===== src/rtl/dl_rr_arb32.sv =====
// Round-robin arbiter/sequencer for a shared 32:1 datapath mux.
// Grants one requester at a time and holds the grant for a multi-beat
// transfer until its last beat, a withdrawal, or the beat cap forces release.
module dl_rr_arb32 #(
  parameter int unsigned NUM_REQ  = 32,
  parameter int unsigned SEL_BITS = 5,
  parameter int unsigned HOLD_MAX = 16
) (
  input  logic                clk,
  input  logic                rst,
  input  logic [NUM_REQ-1:0]  req,
  input  logic [NUM_REQ-1:0]  req_last,
  input  logic                out_ready,
  output logic [NUM_REQ-1:0]  gnt,
  output logic [SEL_BITS-1:0] sel,
  output logic                out_valid,
  output logic                out_last,
  output logic                locked,
  output logic                hold_expired
);

  localparam int unsigned CNT_W = 8;
  // Beat count at which the next accepted beat hits the cap.
  localparam logic [CNT_W-1:0] LAST_CNT = CNT_W'(HOLD_MAX - 1);

  typedef enum logic {
    ST_IDLE   = 1'b0,
    ST_LOCKED = 1'b1
  } state_t;

  state_t              r_state;
  state_t              w_state_nxt;
  logic [SEL_BITS-1:0] r_sel;
  logic [SEL_BITS-1:0] w_sel_nxt;
  logic [SEL_BITS-1:0] r_ptr;
  logic [SEL_BITS-1:0] w_ptr_nxt;
  logic [NUM_REQ-1:0]  r_gnt;
  logic [NUM_REQ-1:0]  w_gnt_nxt;
  logic [CNT_W-1:0]    r_beat_cnt;
  logic [CNT_W-1:0]    w_beat_cnt_nxt;
  logic                r_hold_exp;
  logic                w_hold_exp_nxt;

  logic [NUM_REQ-1:0]  w_rot;
  logic [SEL_BITS-1:0] w_ofs;
  logic [SEL_BITS-1:0] w_win;
  logic                w_cur_req;
  logic                w_cur_last;
  logic                w_accept;
  logic                w_at_cap;

  // Rotate requests so the current priority pointer lands at bit 0.
  assign w_rot = NUM_REQ'({req, req} >> r_ptr);

  // Lowest set bit of the rotated vector = offset of the winner from ptr.
  always_comb begin
    w_ofs = '0;
    for (int i = NUM_REQ - 1; i >= 0; i--) begin
      if (w_rot[i]) w_ofs = SEL_BITS'(i);
    end
  end

  // 5-bit add wraps naturally, giving the modulo-32 winner index.
  assign w_win = w_ofs + r_ptr;

  assign w_cur_req  = req[r_sel];
  assign w_cur_last = req_last[r_sel];
  assign w_accept   = w_cur_req & out_ready;
  assign w_at_cap   = (r_beat_cnt == LAST_CNT);

  assign locked       = (r_state == ST_LOCKED);
  assign out_valid    = locked & w_cur_req;
  assign out_last     = locked & w_cur_last;
  assign gnt          = r_gnt;
  assign sel          = r_sel;
  assign hold_expired = r_hold_exp;

  // Next-state: arbitrate in IDLE, track beats and release conditions in LOCKED.
  always_comb begin
    w_state_nxt    = r_state;
    w_sel_nxt      = r_sel;
    w_ptr_nxt      = r_ptr;
    w_gnt_nxt      = r_gnt;
    w_beat_cnt_nxt = r_beat_cnt;
    w_hold_exp_nxt = 1'b0;
    case (r_state)
      ST_IDLE: begin
        if (|req) begin
          w_state_nxt    = ST_LOCKED;
          w_sel_nxt      = w_win;
          w_gnt_nxt      = NUM_REQ'(1) << w_win;
          w_beat_cnt_nxt = '0;
        end
      end
      ST_LOCKED: begin
        if (!w_cur_req || (w_accept && (w_cur_last || w_at_cap))) begin
          w_state_nxt    = ST_IDLE;
          w_gnt_nxt      = '0;
          w_ptr_nxt      = r_sel + SEL_BITS'(1);
          w_beat_cnt_nxt = '0;
          // A last beat landing on the cap is a normal release.
          w_hold_exp_nxt = w_accept & ~w_cur_last & w_at_cap;
        end else if (w_accept) begin
          w_beat_cnt_nxt = r_beat_cnt + CNT_W'(1);
        end
      end
      default: begin
        w_state_nxt = ST_IDLE;
        w_gnt_nxt   = '0;
      end
    endcase
  end

  // State and output registers with synchronous reset.
  always_ff @(posedge clk) begin
    if (rst) begin
      r_state    <= ST_IDLE;
      r_sel      <= '0;
      r_ptr      <= '0;
      r_gnt      <= '0;
      r_beat_cnt <= '0;
      r_hold_exp <= 1'b0;
    end else begin
      r_state    <= w_state_nxt;
      r_sel      <= w_sel_nxt;
      r_ptr      <= w_ptr_nxt;
      r_gnt      <= w_gnt_nxt;
      r_beat_cnt <= w_beat_cnt_nxt;
      r_hold_exp <= w_hold_exp_nxt;
    end
  end

endmodule

===== config.mk =====
export PLATFORM = ihp-sg13g2
export DESIGN_NAME = dl_rr_arb32
export DESIGN_NICKNAME = d
export VERILOG_FILES = /design/src/rtl/dl_rr_arb32.sv
export SDC_FILE = /design/constraint.sdc
export NUM_CORES = 1
export LEC_CHECK = 0
export BUFFER_PORTS_ARGS = -buffer_cell sg13g2_buf_2
export CORE_UTILIZATION = 25
export CTS_CLUSTER_SIZE = 4
export DETAILED_ROUTE_END_ITERATION = 10
export PLACE_DENSITY = 0.44
export SETUP_SLACK_MARGIN = 0.4
export SYNTH_ARGS = -nofsm -noshare
export SYNTH_HDL_FRONTEND = slang
export SYNTH_SLANG_ARGS = --single-unit

===== constraint.sdc =====
create_clock -name clk -period 4.2 [get_ports clk]
set_clock_uncertainty 0.05 [all_clocks]
set_input_delay 0.42 -clock clk [delete_from_list [all_inputs] [get_ports clk]]
set_output_delay 0.42 -clock clk [all_outputs]
set_load 0.02 [all_outputs]

==> results of run 1 <==
per-layer routing:
metal	track usage [%]	routed length [um]	up-vias
Metal1	-	-	3243
Metal2	15.2	16900	3090
Metal3	11.2	15500	140
Metal4	0.0838	1100	2
Metal5	0	50	-
per-stage QoR:
stage | power (mW) | util, % | hold slack [ps] | setup WS [ps] | instances
floorplan | 1.46 | - | 235 | 1420 | 785
global placement | 1.68 | 27.6 | 227 | 503 | 898
detailed placement | 1.67 | 27.6 | 226 | 508 | 898
CTS | 1.97 | 28.0 | 236 | 523 | 911
global route | 2.06 | 28.1 | 253 | 427 | 913
finish | 1.96 | 28.1 | 231 | 752 | 913
Yosys cell counts (2+ instances only):
| cell | count |
|---|---|
| buf_4 | 7 |
| and3_1 | 10 |
| or4_1 | 3 |
| a21o_1 | 31 |
| o21ai_1 | 37 |
| nand4_1 | 10 |
| a221oi_1 | 28 |
| nor2_1 | 47 |
| inv_4 | 2 |
| mux4_1 | 89 |
| and2_1 | 42 |
| xor2_1 | 6 |
| nor3_1 | 24 |
| mux2_1 | 68 |
| inv_1 | 11 |
| nor4_1 | 22 |
| a21oi_1 | 24 |
| nand3_1 | 17 |
| nor2b_1 | 17 |
| buf_8 | 13 |
| buf_2 | 22 |
| nand3b_1 | 2 |
| nand2b_1 | 10 |
| nand2_1 | 50 |
| a22oi_1 | 10 |
| dfrbpq_1 | 52 |
| or3_1 | 6 |
| or2_1 | 11 |
| and4_1 | 4 |
| xnor2_1 | 14 |
| buf_1 | 39 |
| buf_16 | 3 |
final timing paths:
check / from / to / cells past startpoint
worst min register to register: gnt[29]$_SDFFE_PP0P_ / gnt[29]$_SDFFE_PP0P_ / 2
worst max-delay path: r_ptr[3]$_SDFFE_PP0P_ / gnt[28]$_SDFFE_PP0P_ / 14
worst max register to register: r_ptr[3]$_SDFFE_PP0P_ / gnt[28]$_SDFFE_PP0P_ / 14
worst min-delay path: gnt[29]$_SDFFE_PP0P_ / gnt[29]$_SDFFE_PP0P_ / 2
sequential cells by signal, indices dropped and copies added (netlist names):
name / count
gnt: 32
r_ptr: 5
hold_expired: 1
locked: 1
sel: 5
r_beat_cnt: 8
power breakdown:
group,total [mW],internal (mW),switching (mW)
sequential,0.726,0.704,0.0219
combinational,0.942,0.461,0.481
clock,0.289,0.161,0.126
total,1.96,1.33,0.629
layout make-up:
class	count	area [sq um]
clock inverters	4	21.8
repair buffers	199	1660
flip-flops and latches	52	2550
fillers	3354	35300
clock buffers	9	212
inverters	14	88.9
multi-input cells	583	8870
tie cells	52	377
worst max-delay path: stages, from the launching register on:
cell      delay [ps]
dfrbpq_1         280
buf_2            170
buf_1            230
mux4_1           290
mux2_1           210
mux4_1           240
nand3b_1         230
a21oi_1          190
a221oi_1         130
o21ai_1          270
xnor2_1          280
nand3_1          160
mux2_1           200
a221oi_1         250
a21o_1           160
cell families (layout without fill, tap and decap cells):
logic type | count (synthesis) | after routing | synth area share, %
and+or+nand+nor | 276 | 276 | 19.9
muxes | 157 | 157 | 36.9
AOI/OAI and AO/OA | 130 | 130 | 11.7
buffers and inverters | 98 | 226 | 8.90
DFF | 52 | 52 | 20.3
xor gates and xnor gates | 20 | 20 | 2.32
other | 1 | 52 | 0.0579
what timing repair did:
action | in CTS | in global routing
gates resized for setup | 0 | 2
setup buffers | 0 | 2
setup endpoints to repair | 0 | 20
==> results.md, run 1 <==
Timing:
- For the pin with the worst max-slew slack, the measured transition is 429 ps.
- Timing would allow up to 290 MHz.
- The worst slew slack as a fraction of its limit is 82.9%.
- Setup violations remaining at the end of the flow were counted as 0.
- The count of pins over their slew limit is 0.
- The period utilization is 82.1%.
- The minimum clock period is 3450 ps.
- The final total negative setup slack is 0 ps.
- The count of final hold-check violations came to 0.
- Setup repair after global routing left no endpoint under its margin.
- The number of max-fanout violations in the final report is 0.

Setup path:
- STA classifies the critical path startpoint as a flop.
- In this run the register-to-register setup slack is 750 ps.
- At the worst endpoint, the required time is 4210 ps.
- The category of the most critical setup path is reg -> reg.
- Along the worst path, the maximum fanout reaches 8.
- The worst setup path is captured at a flop.
- Data on the critical path arrives at its endpoint at 3460 ps.

Drt:
- The number of DRC markers after the initial detailed-route iteration is 422.
- After detailed routing, the number of vias per cell comes to 7.09.
- The wire length after detailed routing is 33600 um.
- After detailed routing, the average wire length per cell comes to 36.8 um.
- The via total after detailed routing is 6475.
- For this run, the detailed router's first-pass iteration total came to 5.
- The post-detailed-route DRC marker count is 0.
- The count of antenna-violating nets left after detailed routing is 0.

Synth:
- The netlist area before placement is 12500 sq um.
- The cell accounting for the most synthesized area is mux4_1.
- Yosys attributes the largest share of cell area to mux4_1 27%, dfrbpq_1 20%, mux2_1 9.8%.
- In this run, distinct cell masters in the synthesized netlist total 35.
- The portion of the post-synthesis area used by sequential elements is 20.3%.
- The cell count after synthesis came out at 734.
- For this run, the number of Yosys warnings is 1.
- The mean instance size in the synthesized netlist is 17.1 sq um.
- The share of the synthesized area in the top cell type is 27.0%.
- The synthesized design contains 52 register bits.
- Among all flip-flop cells after synthesis, the most frequent one is dfrbpq_1.

Clocking:
- Buffers inserted during clock tree synthesis total 9.
- The clock passes through at most 2 buffers.
- Clock tree synthesis found a total of 52 sinks.
- The clock tree from TritonCTS is built.
- The maximum level of the CTS H-tree is 3.
- The clock reaches the later pin of the worst-skew pair after 180 ps.
- The hold-fix buffer count after cts is 0.
- The library cell used as clock root buffer is buf_8.
- The clock transition at the register clock pins on the worst setup and hold paths after CTS is 30 ps.

Global route:
- The wire length of the first global-routing pass is 50200 um.
- The number of antenna violations at the first check in global routing is 0.
- Entering global routing, the biggest net connects 9 pins.
- The overall global routing resource usage is 6.55%.
- The via count of the first global-routing pass was 6782.
- After global routing the overflow that remains totals 0.

Layout:
- At the end of the flow, the number of nets in the layout was 978.
- The leading cell type in the layout, fill and taps excluded is buf_2.
- Of the cells placed in the final design, the portion with a size suffix greater than 1 is 14.0%.
- The antenna diode count is 0.
- The layout overhead on the synthesized area is 9.85%.
- The design area is 13800 sq um.
- In the layout the commonest cells are 114 x buf_2, 89 x mux4_1, 84 x buf_1.

Die:
- The initialized floorplan defines 58 standard-cell rows.
- The chip width is 259 um.
- The die height is 259 um.
- The initial core utilization is 25.6%.
- The full die area is 67100 sq um.
- The floorplan step defined a core boundary enclosing 49000 sq um.
- Tap insertion was completed with 0 tapcells.
- 108 I/O pins were placed.

Placement:
- The weighted congestion at the end of routability-driven global placement is 0.553.
- The post-place instance area is 13500 sq um.
- During placement, the flow inserted port buffers numbering 107.
- Once detailed placement completed, the half-perimeter wirelength came to 27800 um.

Job:
- Max-cap violations in this run came to 0.

Hold path:
- The worst hold path belongs to the class reg -> reg.

Pwr:
- The power density over cell area is 142 nW/um^2.
- The worst-case IR drop observed on VDD is 2140 uV.
- The leakage power of the design is 2250 nW.

Outcome:
- The flow ran to the end, and the final reports show no timing, DRC or antenna violations.
(Power assumes the default switching activity.)
==> run 2: changes to the inputs <==
ABC_AREA = 1   (was not set)
PLACE_DENSITY = 0.45   (was 0.44)
clock period = 3.3 ns   (was 4.2 ns; I/O delays follow)
==> run 2 against run 1 <==
The run now ends with negative setup slack unresolved. Clock-buffer cell count rose by 3. Critical path type unchanged. Design area rose by 2.1%. Total power rose to 2.7 times the previous value. Die area fell by 12%. Largest power group unchanged. Final cell count rose by 43%.
==> results.md, run 2 <==
Outcome:
- The run finished, with violations left.
- The final reports fail on negative setup slack.

Synth:
- In this run the biggest area consumer among cell types represents 23.6% of the synthesized area.
- Synthesis produced a netlist whose cell count is 931.
- The netlist area before placement is 10800 sq um.
- The portion of the post-synthesis area used by sequential elements is 23.6%.
- The synthesized design contains 52 register bits.
- The total number of yosys warnings is 1.
- The mean instance size in the synthesized netlist is 11.6 sq um.
- The dominant synthesized flop cell is dfrbpq_1.
- In the post-synthesis netlist, the biggest area contributors are dfrbpq_1 24%, nand3_1 16%, nand2_1 12%.
- The number of library cell types mapped by synthesis is 35.
- The leading cell type by number of instances after synthesis is nand3_1.
- The cell accounting for the most synthesized area is dfrbpq_1.
- Sorting the synthesized cells by how often they occur yields 185 x nand3_1, 181 x nand2_1, 84 x a21oi_1, 71 x nand2_2, 52 x dfrbpq_1.

Die:
- The I/O pin count is 108.
- The die is 243 um tall.
- The die is 243 um wide.
- For this configuration, the core starts out at a cell density of 25.5%.
- The full die area is 59000 sq um.
- The well tap count is 0.
- The total area inside the core boundary comes to 42300 sq um.
- The floorplan has 54 rows.

Drt:
- Using the TritonRoute via totals, the vias-per-cell ratio works out to 5.60.
- The number of iterations in the first detailed-routing pass is 4.
- The wire length after detailed routing is 31900 um.
- The post-detailed-route DRC marker count is 0.
- The count of antenna-violating nets left after detailed routing is 0.
- The number of DRC markers after the initial detailed-route iteration is 353.
- For this block, the via count after detailed routing is 7297.
- The wire length per cell after detailed routing is 24.5 um.

Timing:
- The final total negative setup slack is -25.0 ps.
- The minimum clock period is 3310 ps.
- The count of final hold-check violations was 0.
- The maximum clock frequency is 302 MHz.
- The transition at the pin with the smallest max-transition slack is 260 ps.
- The number of max-fanout violations in the final report came to 0.
- Dividing the final minimum period by the clock period gives 100%.
- Setup violations remaining at the end of the flow were counted as 3.
- Setup repair after global routing could not meet its margin everywhere.
- The minimum setup slack in the final design is -11.3 ps.
- The count of pins over their slew limit is 0.
- The worst slew slack as a fraction of its limit is 89.6%.
- The hold slack is 241 ps.

Setup path:
- The data required time of the worst path is 3290 ps.
- The critical path in this run is classified as reg -> reg.
- The arrival time of data at the critical path endpoint is 3300 ps.
- The worst setup path is captured at a flop.
- The worst register-to-register path has a depth of 46.
- The worst setup path is launched from a flop.
- The maximum fanout along the worst path is 7.
- The cell that appears most often on the critical path is nand2_2.
- The maximum cell stage delay along the critical path is 190 ps.
- Among all stages on the critical path, the largest delay is contributed by dfrbpq_2.

Layout:
- In the layout the commonest cells are 208 x buf_1, 185 x nand3_1, 165 x nand2_1.
- The design area is 14100 sq um.
- The repair_antennas step left the layout with diodes totalling 0.
- The library cell used most frequently in the layout, excluding fill and tap cells, is buf_1.
- The final net count is 1366.
- The finished layout holds 1304 standard cells, fillers aside.
- The layout overhead on the synthesized area is 30.1%.
- The post-route core utilization is 33.2%.
- The layout has 2989 filler cells.
- The flip-flop count of the largest register, all copies and words added is 32.
- The share of cells above drive strength 1 is 23.5%.

Placement:
- The weighted congestion at the end of routability-driven global placement is 0.516.
- Once detailed placement completed, the half-perimeter wirelength came to 26900 um.
- Summing all placed instances gives a cell area of 13000 sq um.
- The post-placement cell count is 1241.
- The number of buffers added on ports is 107.

Hold path:
- The min-delay analysis places its worst path in the category reg -> reg.
- The number of cells on the worst hold path is 1.

Global route:
- For this run the aggregate overflow at the end of global routing stands at 0.
- Entering global routing, the biggest net connects 9 pins.
- The number of antenna violations at the first check in global routing is 0.
- The overall global routing resource usage is 7.09%.
- The first global-routing pass estimated 48600 um of wire.
- The via count of the first global-routing pass is 7285.

Clocking:
- The clock transition at the register clock pins on the worst setup and hold paths after CTS is 30 ps.
- The number of buffers added by the clock tree synthesis step is 9.
- The maximum level of the CTS H-tree is 3.
- TritonCTS built the clock tree.
- The buffer depth of the longest clock path is 2.
- The clock network latency to the later pin of the worst-skew pair is 180 ps.
- The library cell used as clock root buffer is buf_8.
- The tree built by TritonCTS fans out to 52 sinks.
- The hold-fix buffer count after cts is 0.

Pwr:
- The leakage power of the design is 1810 nW.
- The worst-case IR drop observed on VDD is 5990 uV.
- The power density over cell area is 380 nW/um^2.

Job:
- The count of max-cap constraint violations is 0.
run 2: cell types whose count changed in the layout (fill, tap and decap cells not counted), moves of 16 or more:
cell | before | now
a21o_1 | 31 | 4
a21oi_1 | 24 | 77
a21oi_2 | 0 | 19
a221oi_1 | 28 | 1
buf_1 | 84 | 208
buf_2 | 114 | 130
buf_8 | 9 | 32
inv_1 | 15 | 53
mux2_1 | 68 | 11
mux4_1 | 89 | 0
nand2_1 | 50 | 165
nand2_2 | 1 | 87
nand3_1 | 17 | 185
nor3_1 | 24 | 8
run 2: cells by family (layout without fill, tap and decap cells):
| logic type | after synthesis | after routing | share of synthesized area (%) |
|---|---|---|---|
| simple gates | 592 | 592 | 48.0 |
| compound gates | 154 | 154 | 13.8 |
| buf+inv | 114 | 436 | 11.8 |
| flops | 52 | 52 | 23.6 |
| mux | 11 | 11 | 1.85 |
| xor+xnor | 7 | 7 | 0.940 |
| other cells | 1 | 52 | 0.0672 |
run 2: layout make-up:
class	instances	area, sq um	share of cell area, %
clock inverters	4	21.8	0.155
multi-input cells	764	7130	50.7
tie cells	52	377	2.68
repair buffers	365	3400	24.2
flip-flops and latches	52	2550	18.1
clock buffers	12	234	1.66
inverters	55	341	2.43
run 2: final timing paths:
kind / startpoint / to / slack (ps)
worst min register to register: r_beat_cnt[7]$_SDFFE_PP0P_ / r_beat_cnt[7]$_SDFFE_PP0P_ / 240
worst max-delay path: r_ptr[1]$_SDFFE_PP0P_ / gnt[25]$_SDFFE_PP0P_ / -10
worst min-delay path: r_beat_cnt[7]$_SDFFE_PP0P_ / r_beat_cnt[7]$_SDFFE_PP0P_ / 240
worst max register to register: r_ptr[1]$_SDFFE_PP0P_ / gnt[25]$_SDFFE_PP0P_ / -10
run 2: what timing repair did:
| action | in CTS | in global routing |
|---|---|---|
| endpoints found under the hold margin | 0 | 0 |
| setup buffers | 17 | 30 |
| pin swaps | 23 | 53 |
| setup endpoints to repair | 37 | 37 |
| resized for setup | 39 | 33 |
run 2: worst max-delay path, delay by kind of cell (launching register included):
| kind | cells | cell delay (ps) |
|---|---|---|
| AO/OA/AOI/OAI | 3 | 360 |
| buffers and inverters | 7 | 610 |
| flip-flops | 1 | 190 |
| AND/OR/NAND/NOR | 36 | 1990 |
run 2: routing by layer:
layer | global-route usage (%) | wire [um] | vias up
Metal4 | 0.0444 | 645 | 4
Metal5 | 0 | 4 | -
Metal3 | 11.5 | 14200 | 121
Metal2 | 17.4 | 17100 | 3326
Metal1 | - | - | 3846
run 2: power breakdown:
part	internal, mW	switching, mW	total [mW]
Combinational	1.73	2.19	3.92
Clock	0.215	0.171	0.388
Sequential	0.972	0.0614	1.03
run 2: through the flow:
step / setup slack (ps) / power (mW)
finish: -11.3 / 5.34
global route: -335 / 5.81
CTS: -29.6 / 5.12
detailed placement: -116 / 4.54
global placement: -198 / 4.57
floorplan: 399 / 3.47
